<file path="src/rtl/register_read_pkg.sv">
// Frame layout, FSM encoding and frame packing shared by the register-bank read and write paths.
// No logic of its own; both ends import it so they agree on where every frame bit lives.
package register_read_pkg;

    localparam logic [3:0] ADDR_DEFAULT = 4'b0001;
    localparam int         FRAME_W      = 12;

    localparam int START_BIT = 0;
    localparam int ACK_BIT   = 1;
    localparam int DATA_LSB  = 2;
    localparam int DATA_MSB  = 9;
    localparam int NACK_BIT  = 10;
    localparam int STOP_BIT  = 11;

    typedef logic [2:0] state_t;
    localparam state_t ST_IDLE  = 3'd0;
    localparam state_t ST_FETCH = 3'd1;
    localparam state_t ST_LOAD  = 3'd2;
    localparam state_t ST_SHIFT = 3'd3;
    localparam state_t ST_DONE  = 3'd4;

    // An empty slot is sent as nack with a zero payload, whatever the bank data says.
    function automatic logic [FRAME_W-1:0] pack_frame(input logic [7:0] data, input logic filled);
        logic [FRAME_W-1:0] f;
        f                    = '0;
        f[START_BIT]         = 1'b1;
        f[STOP_BIT]          = 1'b1;
        f[ACK_BIT]           = filled;
        f[NACK_BIT]          = ~filled;
        f[DATA_MSB:DATA_LSB] = filled ? data : 8'h00;
        return f;
    endfunction

endpackage

</file>
<file path="src/rtl/register_read_if.sv">
// Request, bank read port and serial output bundle of the register read path.
// The master side issues requests and models the bank; the slave side is register_read.
interface register_read_if;
    logic [3:0]  addreg;
    logic        rd_req;
    logic [2:0]  rd_sel;
    logic [2:0]  reg_sel;
    logic [7:0]  reg_data;
    logic        reg_valid;
    logic        busy;
    logic [11:0] maindata;
    logic        sdo;
    logic        frame_done;
    logic        err;

    modport master (
        output addreg, rd_req, rd_sel, reg_data, reg_valid,
        input  reg_sel, busy, maindata, sdo, frame_done, err
    );

    modport slave (
        input  addreg, rd_req, rd_sel, reg_data, reg_valid,
        output reg_sel, busy, maindata, sdo, frame_done, err
    );
endinterface

</file>
<file path="src/rtl/register_read_frame_shifter.sv">
// Parallel-load shift register emitting one frame bit per shift, LSB first; bit 0 visible right after load.
// No backpressure: the owner asserts shift every cycle it wants a bit and watches last.
module register_read_frame_shifter #(
    parameter int W = 12
) (
    input  logic         clk,
    input  logic         rst,
    input  logic         load,
    input  logic [W-1:0] frame,
    input  logic         shift,
    output logic         bit_out,
    output logic         last
);
    localparam int CNT_W = $clog2(W);

    logic [W-1:0]     sr_q, sr_d;
    logic [CNT_W-1:0] cnt_q, cnt_d;

    assign last    = (cnt_q == CNT_W'(W - 1));
    assign bit_out = sr_q[0];

    // The counter stops on the last bit so it never wraps past the frame.
    always_comb begin
        sr_d  = sr_q;
        cnt_d = cnt_q;
        if (load) begin
            sr_d  = frame;
            cnt_d = '0;
        end else if (shift && !last) begin
            sr_d  = {1'b1, sr_q[W-1:1]};
            cnt_d = cnt_q + 1'b1;
        end
    end

    always_ff @(posedge clk) begin
        if (rst) begin
            sr_q  <= '0;
            cnt_q <= '0;
        end else begin
            sr_q  <= sr_d;
            cnt_q <= cnt_d;
        end
    end
endmodule

</file>
<file path="src/rtl/register_read.sv">
// Reads one bank slot on an addressed request and shifts it out as a 12-bit frame, LSB first.
// Busy for 15 cycles per frame; requests arriving while busy are dropped, not queued.
module register_read #(
    parameter logic [3:0] ADDR    = register_read_pkg::ADDR_DEFAULT,
    parameter int         NREG    = 6,
    parameter int         FRAME_W = register_read_pkg::FRAME_W
) (
    input  logic            clk,
    input  logic            rst,
    register_read_if.slave  bus
);
    import register_read_pkg::*;

    state_t             state_q, state_d;
    logic [2:0]         reg_sel_q, reg_sel_d;
    logic [FRAME_W-1:0] maindata_q, maindata_d;
    logic               err_q, err_d;
    logic               sh_load, sh_shift, sh_bit, sh_last;
    logic               req_hit, sel_ok;

    assign req_hit = bus.rd_req && (bus.addreg == ADDR);
    assign sel_ok  = int'(bus.rd_sel) < NREG;

    always_comb begin
        state_d    = state_q;
        reg_sel_d  = reg_sel_q;
        maindata_d = maindata_q;
        err_d      = 1'b0;
        sh_load    = 1'b0;
        sh_shift   = 1'b0;
        case (state_q)
            ST_IDLE: begin
                if (req_hit) begin
                    if (sel_ok) begin
                        state_d   = ST_FETCH;
                        reg_sel_d = bus.rd_sel;
                    end else begin
                        err_d = 1'b1;
                    end
                end
            end
            // Bank read port is registered: data for reg_sel shows up one cycle later.
            ST_FETCH: state_d = ST_LOAD;
            ST_LOAD: begin
                maindata_d = pack_frame(bus.reg_data, bus.reg_valid);
                sh_load    = 1'b1;
                state_d    = ST_SHIFT;
            end
            ST_SHIFT: begin
                sh_shift = 1'b1;
                if (sh_last) state_d = ST_DONE;
            end
            ST_DONE: state_d = ST_IDLE;
            default: state_d = ST_IDLE;
        endcase
    end

    always_ff @(posedge clk) begin
        if (rst) begin
            state_q    <= ST_IDLE;
            reg_sel_q  <= '0;
            maindata_q <= '0;
            err_q      <= 1'b0;
        end else begin
            state_q    <= state_d;
            reg_sel_q  <= reg_sel_d;
            maindata_q <= maindata_d;
            err_q      <= err_d;
        end
    end

    register_read_frame_shifter #(.W(FRAME_W)) u_shifter (
        .clk     (clk),
        .rst     (rst),
        .load    (sh_load),
        .frame   (maindata_d),
        .shift   (sh_shift),
        .bit_out (sh_bit),
        .last    (sh_last)
    );

    assign bus.reg_sel    = reg_sel_q;
    assign bus.maindata   = maindata_q;
    assign bus.busy       = (state_q != ST_IDLE);
    assign bus.sdo        = (state_q == ST_SHIFT) ? sh_bit : 1'b1;
    assign bus.frame_done = (state_q == ST_DONE);
    assign bus.err        = err_q;
endmodule

</file>
<file path="src/flat_wrapper.sv">
// flat-port wrapper written by rule: the top's interface ports become plain ports
module register_read_flat import register_read_pkg::*;
#(
    parameter logic [3:0] ADDR    = register_read_pkg::ADDR_DEFAULT,
    parameter int         NREG    = 6,
    parameter int         FRAME_W = register_read_pkg::FRAME_W
)
  (clk, rst, bus_addreg, bus_rd_req, bus_rd_sel, bus_reg_data, bus_reg_valid, bus_reg_sel, bus_busy, bus_maindata, bus_sdo, bus_frame_done, bus_err);
  register_read_if bus_i ();
  input  logic clk;
  input  logic rst;
  input wire logic [$bits(bus_i.addreg)-1:0] bus_addreg;
  input wire logic [$bits(bus_i.rd_req)-1:0] bus_rd_req;
  input wire logic [$bits(bus_i.rd_sel)-1:0] bus_rd_sel;
  input wire logic [$bits(bus_i.reg_data)-1:0] bus_reg_data;
  input wire logic [$bits(bus_i.reg_valid)-1:0] bus_reg_valid;
  output wire logic [$bits(bus_i.reg_sel)-1:0] bus_reg_sel;
  output wire logic [$bits(bus_i.busy)-1:0] bus_busy;
  output wire logic [$bits(bus_i.maindata)-1:0] bus_maindata;
  output wire logic [$bits(bus_i.sdo)-1:0] bus_sdo;
  output wire logic [$bits(bus_i.frame_done)-1:0] bus_frame_done;
  output wire logic [$bits(bus_i.err)-1:0] bus_err;
  assign bus_i.addreg = bus_addreg;
  assign bus_i.rd_req = bus_rd_req;
  assign bus_i.rd_sel = bus_rd_sel;
  assign bus_i.reg_data = bus_reg_data;
  assign bus_i.reg_valid = bus_reg_valid;
  assign bus_reg_sel = bus_i.reg_sel;
  assign bus_busy = bus_i.busy;
  assign bus_maindata = bus_i.maindata;
  assign bus_sdo = bus_i.sdo;
  assign bus_frame_done = bus_i.frame_done;
  assign bus_err = bus_i.err;
  register_read #(.ADDR(ADDR), .NREG(NREG), .FRAME_W(FRAME_W)) u_core (.clk(clk), .rst(rst), .bus(bus_i));
endmodule
</file>
<file path="config.mk">
export PLATFORM = ihp-sg13g2
export DESIGN_NAME = register_read_flat
export DESIGN_NICKNAME = d
export VERILOG_FILES = /design/src/rtl/register_read_pkg.sv /design/src/rtl/register_read_if.sv /design/src/rtl/register_read_frame_shifter.sv /design/src/rtl/register_read.sv /design/src/flat_wrapper.sv
export SDC_FILE = /design/constraint.sdc
export NUM_CORES = 1
export LEC_CHECK = 0
export BUFFER_PORTS_ARGS = -buffer_cell sg13g2_buf_2
export CAP_MARGIN = 20
export CORE_MARGIN = 20
export CORE_UTILIZATION = 50
export CTS_CLUSTER_SIZE = 6
export DETAILED_ROUTE_END_ITERATION = 6
export PLACE_DENSITY = 0.83
export SETUP_SLACK_MARGIN = 0.15
export SLEW_MARGIN = 0
export SYNTH_ARGS = -nofsm -noshare
export SYNTH_HDL_FRONTEND = slang
export SYNTH_HIERARCHICAL = 1
export SYNTH_SLANG_ARGS = --single-unit
</file>
<file path="constraint.sdc">
create_clock -name clk -period 2.6 [get_ports clk]
set_clock_uncertainty 0.05 [all_clocks]
set_input_delay 0.39 -clock clk [delete_from_list [all_inputs] [get_ports clk]]
set_output_delay 0.39 -clock clk [all_outputs]
set_load 0.1 [all_outputs]
</file>
* Word level (Yosys, flattened, before mapping)
Cells that the tools add are included.
Widths: inputs -> output; s select.
** Storage, ports and cells
- Word-level logic and storage cells :: 42
- Register bits :: 35
- Output and inout bits :: 19
- Bits of input ports :: 19
** Operators by class
- Order comparisons :: 1
- Add/sub/neg operators :: 1
- Mux-type cells :: 12
- Reductions and logical operators :: 10
- Eq/ne operators :: 9
- Bitwise gates (word level) :: 3
** Operators with widths (number)
- $mux 12 :: 3
- $pmux 3 s4 :: 1
- $mux 3 :: 3
- $mux 8 :: 1
- $eq 3x2->1 const B :: 2
- $reduce_and 3->1 :: 2
- $add 4x1->4 const B :: 1
- $eq 4x1->1 const B :: 1
- $eq 4x4->1 const B :: 1
- $mux 1 :: 4
- $ne 2x1->1 const B :: 2
- $eq 3x1->1 const B :: 1
- $eq 3x3->1 const B :: 1
- $logic_not 3->1 :: 1
- $lt 3x3->1 const B :: 1
- $not 1->1 :: 3
- $reduce_bool 3->1 :: 1
- $reduce_or 3->1 :: 1
- $logic_and 1x1->1 :: 2
- $ne 2x2->1 const B :: 1
- $reduce_bool 2->1 :: 1
- $reduce_or 2->1 :: 1
- $logic_not 1->1 :: 1

* Longest topological paths before layout
Gate-level depths: netlist of run 1.
- Word-level depth :: 5
- Depth in mapped cells :: 7
- Depth with buffers taken out :: 6

* Modules after synthesis
The synthesis of run 1 kept the hierarchy.
** By module, submodules not included
- register_read :: instances 1, cells each 93, seq. area each 930.8 µm², area each 1729.1 µm²
- register_read_frame_shifter :: instances 1, cells each 89, seq. area each 783.8 µm², area each 1515.0 µm²

* Worst setup path before layout of run 1
OpenSTA, ideal clock, no wires.
- Path kind :: flip-flop to output port
- Start point :: reg u_core.state_q[1]
- End point :: out bus_sdo
- Slack :: 1.124 ns
- Arrival time :: 1.036 ns
- Cell stages (with the launch flop) :: 4
- Path buffers :: 0
- Required time :: 2.160 ns
- Cell sequence :: dfrbpq_1 > nand2_1 > nor2_1 > nand2b_1
** On the way
- Word-level cells in the longest chain between the ends :: 2
** RTL lines
- start: declaration :: line register_read.sv:14 : state_t state_q, state_d;
- start signal: assignment :: line register_read.sv:65 : state_q <= state_d;
- $eq 3x2->1 :: line register_read.sv:85 : assign bus.sdo = (state_q == ST_SHIFT) ? sh_bit : 1'b1;
- $mux 1 :: line register_read.sv:85
- end: declaration :: line flat_wrapper.sv:20 : output wire logic [$bits(bus_i.sdo)-1:0] bus_sdo;
Every way passes these cells.

* Worst setup path after layout of run 1
Same ends and word-level chain as after synthesis.

==> run summary, run 1 <==
Synthesized area: 3240 sq um
Clock buffer count from CTS: 9
Commonest non-fill, non-tap cell in the layout: buf_2
Sequential cell area: 1710 sq um
GRT Total Usage: 0.0595
Tap cells: 0
CP endpoint kind: primary output
Max-fanout violation count: 0
Post-CTS Resized: 0
Internal Power: 0.979 mW
Routed wire per std cell: 21.2 um
Metal4 wire len: 183 um
TritonRoute pass-1 iters: 4
Slew HR: 0.882
Final TNS setup: 0 ns
TritonCTS clock tree: done
Routed Antenna Nets: 0
DRC Markers: 0
RSZ-0062 raised after global routing: no
Pwr dens: 310 nW/um^2
Vias/cell: 5.32
Fmax: 608 MHz
Final HPWL DP: 4400 um
Yosys Warn Count: 5
Final hold violation count: 0
Vias in the first global route: 1591
# rows: 20
Core Region: 6060 sq um
Initial antenna violation count: 0
Layout fillers: 316
WL final: 5720 um
Setup Crit Path Kind: register to primary output
Wire length on Metal2: 3220 um
Outcome: finished clean
Crit-path slowest cell: dfrbpq_1
Synth top area cells: dfrbpq_1 (53%), nor2b_1 (7.6%), mux2_2 (6.2%)
Clock power share: 0.212
IO Pins: 38
Seq pwr share: 0.644
Initial core utilization: 0.535
Number of setup buffers added after CTS: 0
Avg Inst Size Synth: 17.8 sq um
Largest delay share family, worst path: buffers and inverters
Sequential share of the synthesized area: 0.529
Max incr delay on CP: 0.26 ns
Clk slew on worst S/H paths: 0.04 ns
Initial DRC count: 97
Multi-input gate area: 1330 sq um
Antenna diodes: 0
DR WL Metal3: 2320 um
Via count: 1437
Critical-path cell list: nand2_1 -> nor2_1 -> buf_1 -> nand2b_1 -> buf_2
Gate power share: 0.144
Worst min path class: register to register
Crit-path max FO: 6
Post-synthesis instance total: 182
Slew Limit Fails: 0
Crit path time final: 1.65 ns
Crit path required time: 2.16 ns
RD Place Congestion: 0.492
Switching part of the total: 0.202
Area leader, netlist: dfrbpq_1
Hold Slack: 0.246 ns
Commonest cells after routing, fill and taps aside: buf_2 (37), dfrbpq_1 (35), tiehi (35), nor2b_1 (27)
Share of cells above drive strength 1: 0.230
Arrival time worst endpoint: 1.21 ns
H-tree levels: 3
DIE HEIGHT: 121 um
P_sw: 0.248 mW
GRT overflow: 0
Final setup violation count: 0
First-pass GRT wire length: 9280 um
Clock Path Buffers: 2
CTS Hold Buffers Added: 0
Fin nets: 286
Clock Root Buffer: buf_4
Buf/Inv on CP: 2
Number of port buffers: 37
Yosys top cell area share: 0.529
Area Growth Syn to Fin: 22.0%
VDD IR max: 0.00221 V
Clock latency on the worst-skew pair: 0.23 ns
Yosys reg bits: 35
Worst slew pin tran: 0.295 ns
TritonCTS sink count: 35
Max-Cap Viols: 0
Die area: 14500 sq um
CP startpoint kind: register
Final worst-path cycle share: 0.633
Distinct cell type count after synthesis: 26
Die X-Extent: 121 um
Largest net degree at the start of global routing: 9
Leakage power figure: 149 nW
[path summary, 6_finish.rpt]
check	start	endpoint	slack [ns]	depth (start not counted)
max	u_core/state_q[1]	bus_sdo	0.95	5
max reg2reg	u_core/state_q[1]	u_core/u_shifter/sr_q[5]	1.07	7
min	u_core/bus.reg_sel[1]	u_core/bus.reg_sel[1]	0.25	2
min reg2reg	u_core/bus.reg_sel[1]	u_core/bus.reg_sel[1]	0.25	2
[worst reg2reg max path: stages, from the launching register on]
cell and delay (ns):
dfrbpq_1 0.26, nand2_1 0.11, nor2_1 0.16, buf_1 0.17
o21ai_1 0.18, buf_1 0.19, a221oi_1 0.20, nor3_1 0.07
[state kept, by name (all words and copies together) (netlist names)]
name,cells
u_core/u_shifter/sr_q,12
u_core/bus.reg_sel,3
u_core/u_shifter/cnt_q,4
u_core/bus.maindata,12
u_core/state_q,3
u_core/bus.err,1
[power groups by stage]
stage	Clock (mW)	Combinational [mW]	Sequential, mW
floorplan	0	0.108	0.829
global placement	0	0.174	0.798
detailed placement	0	0.177	0.799
CTS	0.267	0.178	0.790
global route	0.291	0.193	0.792
finish	0.259	0.177	0.790
[stage by stage]
step | power [mW] | util | setup slack (ns) | cells | cell area [sq um]
after floorplan | 0.938 | - | 1.12 | 215 | 3480
after global placement | 0.972 | 0.627 | 1.19 | 256 | 3800
after detailed placement | 0.976 | 0.627 | 1.08 | 256 | 3800
after CTS | 1.23 | 0.653 | 0.950 | 270 | 3960
after global routing | 1.28 | 0.653 | 0.795 | 270 | 3960
final | 1.23 | 0.653 | 0.954 | 270 | 3960
[cells in the mapped netlist]
master / count
nand2b_1: 2
nor3_2: 2
buf_8: 2
and2_1: 20
nand4_1: 3
xor2_1: 1
dfrbpq_1: 35
inv_4: 1
or2_1: 1
a21oi_1: 6
mux2_2: 10
nor2b_1: 27
buf_1: 6
or2_2: 3
tiehi: 2
a221oi_1: 13
nor2_1: 7
buf_2: 1
buf_4: 2
nor3_1: 20
nand3_1: 2
inv_1: 8
nor4_1: 1
o21ai_1: 2
nand2_1: 4
and4_1: 1
[routing by layer]
metal | GRT usage | up-vias | share of wire
Metal5 | 0 | - | 0
Metal4 | 0 | 0 | 0.032
Metal3 | 0.0897 | 26 | 0.41
Metal2 | 0.157 | 618 | 0.56
Metal1 | - | 793 | -
[area by class of cell]
| class | count | area share |
|---|---|---|
| multi-input combinational | 125 | 0.337 |
| clock buffer | 9 | 0.0330 |
| inverter | 9 | 0.0138 |
| timing repair buffer | 52 | 0.112 |
| sequential | 35 | 0.433 |
| clock inverter | 5 | 0.00688 |
| tie | 35 | 0.0642 |
[cell families after synthesis]
group,after synthesis,synth area share
xor+xnor,1,0.00447
flops,35,0.529
buf+inv,20,0.0565
compound gates,21,0.0805
mux,10,0.0615
other cells,2,0.00447
simple gates,93,0.264
No activity file was read; power rests on OpenSTA's default activity.
==> run 2: changes to the inputs <==
Clock period 2.6 ns to 1.6 ns, I/O delays scaled along.
==> run 2 against run 1 <==
Compared with the run above: flip-flop and latch count unchanged; power is 63% higher; count of clock-buffer cells in the layout unchanged; global-route usage about the same; worst hold slack lost 0.092 ns; die area stayed put; cell count is 0.37% higher; critical endpoint unchanged.
==> run summary, run 2 (synthesis gave the netlist of run 1 again) <==
Fin nets: 287
WL final: 5800 um
Vias in the first global route: 1492
Clock Path Buffers: 2
H-tree levels: 3
Crit path to: bus_sdo
GRT overflow: 0
Max-Cap Viols: 0
Core Region: 6060 sq um
Commonest cells after routing, fill and taps aside: buf_2 (41), tiehi (35), dfrbpq_1 (33), nor2b_1 (27)
Tap cells: 0
Setup Crit Path Kind: register to primary output
Worst slew pin tran: 0.274 ns
Crit path time final: 1.32 ns
R2R Path End: u_core/u_shifter/sr_q[8]
Arrival time worst endpoint: 1.03 ns
Clock latency on the worst-skew pair: 0.22 ns
Slew HR: 0.891
Via count: 1476
Leakage power figure: 146 nW
Routed wire per std cell: 21.4 um
Fin cells: 271
GRT Total Usage: 0.0594
Total Power: 2.00 mW
Pwr dens: 503 nW/um^2
TritonCTS sink count: 35
DIE HEIGHT: 121 um
RSZ-0062 raised after global routing: no
CTS Hold Buffers Added: 0
Design area: 3980 sq um
Initial antenna violation count: 0
Final setup violation count: 0
Max-fanout violation count: 0
Clock buffer count from CTS: 9
Outcome: finished clean
Worst min path class: primary input to register
Final TNS setup: 0 ns
Worst r2r src: u_core/state_q[1]
Worst Setup SP: u_core/state_q[1]
Largest net degree at the start of global routing: 9
Final worst-path cycle share: 0.826
Share of cells above drive strength 1: 0.255
Initial DRC count: 72
R2R depth: 7
Number of port buffers: 37
Final hold violation count: 0
Final Util: 0.657
Commonest non-fill, non-tap cell in the layout: buf_2
Clk slew on worst S/H paths: 0.04 ns
# rows: 20
Fmax: 756 MHz
Layout fillers: 322
Crit path required time: 1.31 ns
Initial core utilization: 0.535
IO Pins: 38
TritonCTS clock tree: done
Internal reg-to-reg setup slack: 0.34 ns
Vias/cell: 5.45
First-pass GRT wire length: 9190 um
VDD IR max: 0.00399 V
Antenna diodes: 0
Routed Antenna Nets: 0
Hold Slack: 0.155 ns
RD Place Congestion: 0.491
TritonRoute pass-1 iters: 4
CP startpoint kind: register
Crit-path max FO: 8
CP endpoint kind: primary output
Placed Area: 3820 sq um
Clock Root Buffer: buf_4
Dpl cells: 257
Die X-Extent: 121 um
Area Growth Syn to Fin: 22.8%
Place WS: 0.325 ns
Slew Limit Fails: 0
Final HPWL DP: 4680 um
DRC Markers: 0
Die area: 14500 sq um
Final setup margin: 0.278 ns
==> run 2: layer usage <==
layer | wire length, um | up-vias | GRT usage
Metal1 | - | 795 | -
Metal2 | 3470 | 640 | 0.168
Metal3 | 2150 | 41 | 0.0809
Metal4 | 183 | 0 | 0
Metal5 | 0 | - | 0
==> run 2: critical path, stage by stage, from the launching register on <==
cell,delay [ns]
dfrbpq_2,0.23
nand2_1,0.10
nor2_1,0.12
buf_2,0.15
nand2b_1,0.07
buf_4,0.14
==> run 2: how the worst min path moves through the flow <==
stage | from | endpoint | slack (ns) | cells after the start
6_report | bus_rd_sel[0] | u_core/bus.reg_sel[0] | 0.15 | 3
5_1_grt | rst | u_core/u_shifter/sr_q[1] | 0.14 | 2
4_1_cts | bus_rd_sel[0] | u_core/bus.reg_sel[0] | 0.15 | 3
3_5_place_dp | u_core/bus.reg_sel[2] | u_core/bus.reg_sel[2] | 0.23 | 2
3_3_place_gp | u_core/bus.reg_sel[2] | u_core/bus.reg_sel[2] | 0.23 | 2
2_1_floorplan | u_core/u_shifter/cnt_q[1] | u_core/u_shifter/cnt_q[1] | 0.24 | 2
==> run 2: what timing repair did <==
action,4_1_cts,5_1_grt
setup buffers,0,0
endpoints found under the setup margin,0,1
resized for setup,0,3
==> run 2: power breakdown <==
group / internal, mW / total (mW) / switching, mW
Combinational: 0.117 / 0.293 / 0.176
Sequential: 1.26 / 1.29 / 0.0227
Clock: 0.215 / 0.425 / 0.210
==> run 2: area by class of cell <==
type,instances,area [sq um],share of cell area
tie cells,35,254,0.0638
multi-input cells,125,1330,0.334
inverters,9,54.4,0.0137
repair buffers,53,466,0.117
clock inverters,5,27.2,0.00683
flip-flops and latches,35,1720,0.431
clock buffers,9,131,0.0328
==> run 3: changes to the inputs <==
Settings changed: ABC_AREA from default to 1, PLACE_DENSITY 0.83 to 0.85.
Clock period 1.6 ns to 1.1 ns, I/O delays scaled along.
==> run 3 against run 2 <==
Compared with the run above: register-to-register slack got worse by 0.33 ns; cell count increased by 21%; routed wire length increased by 16%; largest power group unchanged; highest routed layer unchanged.
==> run summary, run 3 <==
Commonest cells after routing, fill and taps aside: buf_2 (42), tiehi (35), nand2_2 (29), dfrbpq_1 (28), buf_1 (25)
Layout fillers: 258
Die area: 14900 sq um
Most numerous cell in the Yosys netlist: nand2_1
Total Power: 3.35 mW
Final HPWL DP: 4760 um
Most used DFF post-synth: dfrbpq_1
Post-synthesis instance total: 210
Tap cells: 0
DRC Markers: 0
Fin nets: 345
Die X-Extent: 122 um
Initial antenna violation count: 0
Yosys reg bits: 35
CTS Hold Buffers Added: 0
TritonCTS clock tree: done
CP endpoint kind: register
Slew HR: 0.912
VDD IR max: 0.00853 V
Crit path time final: 1.09 ns
Yosys top cell area share: 0.510
R2R depth: 9
Number of port buffers: 37
Initial core utilization: 0.545
Max-fanout violation count: 0
RD Place Congestion: 0.503
Worst r2r src: u_core/state_q[2]
IO Pins: 38
WL final: 6710 um
Fin cells: 329
Share of cells above drive strength 1: 0.426
Crit-path max FO: 7
Synth top area cells: dfrbpq_1 (51%), nand2_1 (8.2%), mux2_1 (5.9%)
Area leader, netlist: dfrbpq_1
R2R Path End: u_core/u_shifter/sr_q[1]
DIE HEIGHT: 122 um
First-pass GRT wire length: 10300 um
Antenna diodes: 0
TritonCTS sink count: 35
# rows: 20
Routed wire per std cell: 20.4 um
Worst min path class: primary input to register
GRT Total Usage: 0.0638
Yosys Warn Count: 5
Final worst-path cycle share: 0.995
Vias/cell: 5.17
Commonest non-fill, non-tap cell in the layout: buf_2
Clock Root Buffer: buf_4
Via count: 1702
TritonRoute pass-1 iters: 4
RSZ-0062 raised after global routing: yes
Final TNS setup: 0 ns
Internal reg-to-reg setup slack: 0.006 ns
Sequential share of the synthesized area: 0.510
Worst slew pin tran: 0.221 ns
H-tree levels: 3
Top cells by count, synth: nand2_1 (38), dfrbpq_1 (35), inv_1 (19)
Max-Cap Viols: 0
Vias in the first global route: 1685
Fmax: 914 MHz
Final hold violation count: 0
Final setup violation count: 0
Placed Area: 4100 sq um
Outcome: finished clean
Synthesized area: 3360 sq um
Routed Antenna Nets: 0
GRT overflow: 0
Clock Path Buffers: 2
Initial DRC count: 75
Largest net degree at the start of global routing: 9
Clock latency on the worst-skew pair: 0.23 ns
CP startpoint kind: register
Design area: 4710 sq um
Crit path required time: 1.16 ns
Setup Crit Path Kind: register to register
Distinct cell type count after synthesis: 24
Slew Limit Fails: 0
Clk slew on worst S/H paths: 0.04 ns
Pwr dens: 711 nW/um^2
Clock buffer count from CTS: 9
Worst Setup SP: u_core/state_q[2]
Dpl cells: 292
Area Growth Syn to Fin: 40.0%
Worst hold stages: 2
Leakage power figure: 128 nW
Crit path to: u_core/u_shifter/sr_q[1]
Avg Inst Size Synth: 16.0 sq um
Core Region: 6170 sq um
Arrival time worst endpoint: 1.15 ns
run 3: report_power, final:
group          total, mW  switching [mW]  internal, mW
registers           1.85          0.0299          1.82
logic              0.879           0.522         0.358
clock network      0.619           0.306         0.313
total               3.35           0.858          2.49
run 3: timing repair:
| item | 4_1_cts | 5_1_grt |
|---|---|---|
| setup buffers | 20 | 3 |
| resized for setup | 28 | 28 |
| pin swaps | 12 | 7 |
| endpoints found under the setup margin | 17 | 31 |
run 3: area by class of cell:
cell class	count	area, sq um	share of cell area
Inverter	21	152	0.0324
Multi-Input combinational cell	145	1560	0.331
Sequential cell	35	1730	0.367
Tie cell	35	254	0.0539
Timing Repair Buffer	79	858	0.182
Clock buffer	9	131	0.0277
Clock inverter	5	27.2	0.00578
run 3: kinds of logic after synthesis:
| family | count (synthesis) | synth area share |
|---|---|---|
| AO/OA/AOI/OAI | 29 | 0.0928 |
| buffers and inverters | 28 | 0.0631 |
| flip-flops | 35 | 0.510 |
| multiplexers | 11 | 0.0593 |
| other | 2 | 0.00431 |
| AND/OR/NAND/NOR | 105 | 0.271 |
run 3: per-layer routing:
metal   vias up  wire (um)  track usage
Metal4        0        102            0
Metal3       36       2730       0.0980
Metal5        -          0            0
Metal2      757       3870        0.165
Metal1      909          -            -
run 3: worst min-delay path by stage:
stage / from / end
after detailed placement: u_core/bus.reg_sel[2] / u_core/bus.reg_sel[2]
after global placement: u_core/bus.reg_sel[2] / u_core/bus.reg_sel[2]
final: rst / u_core/state_q[1]
after global routing: rst / u_core/bus.maindata[0]
after CTS: rst / u_core/state_q[1]
after floorplan: rst / u_core/bus.maindata[11]
run 3: worst max-delay path, cell delays in order, from the launching register on:
cell and delay (ns):
dfrbpq_2 0.20, nor2_2 0.07, nand2_2 0.08, buf_1 0.11
buf_8 0.09, inv_8 0.04, buf_8 0.07, mux2_1 0.15
nand2_1 0.05, a21oi_1 0.06
run 3: through the flow:
| stage | utilization | setup slack, ns | hold slack (ns) |
|---|---|---|---|
| after floorplan | - | 0.00602 | 0.168 |
| after global placement | 0.664 | 0.0595 | 0.246 |
| after detailed placement | 0.664 | 0.0248 | 0.252 |
| after CTS | 0.733 | 0.0421 | 0.0551 |
| after global routing | 0.764 | -0.0492 | 0.0512 |
| final | 0.764 | 0.00556 | 0.0685 |
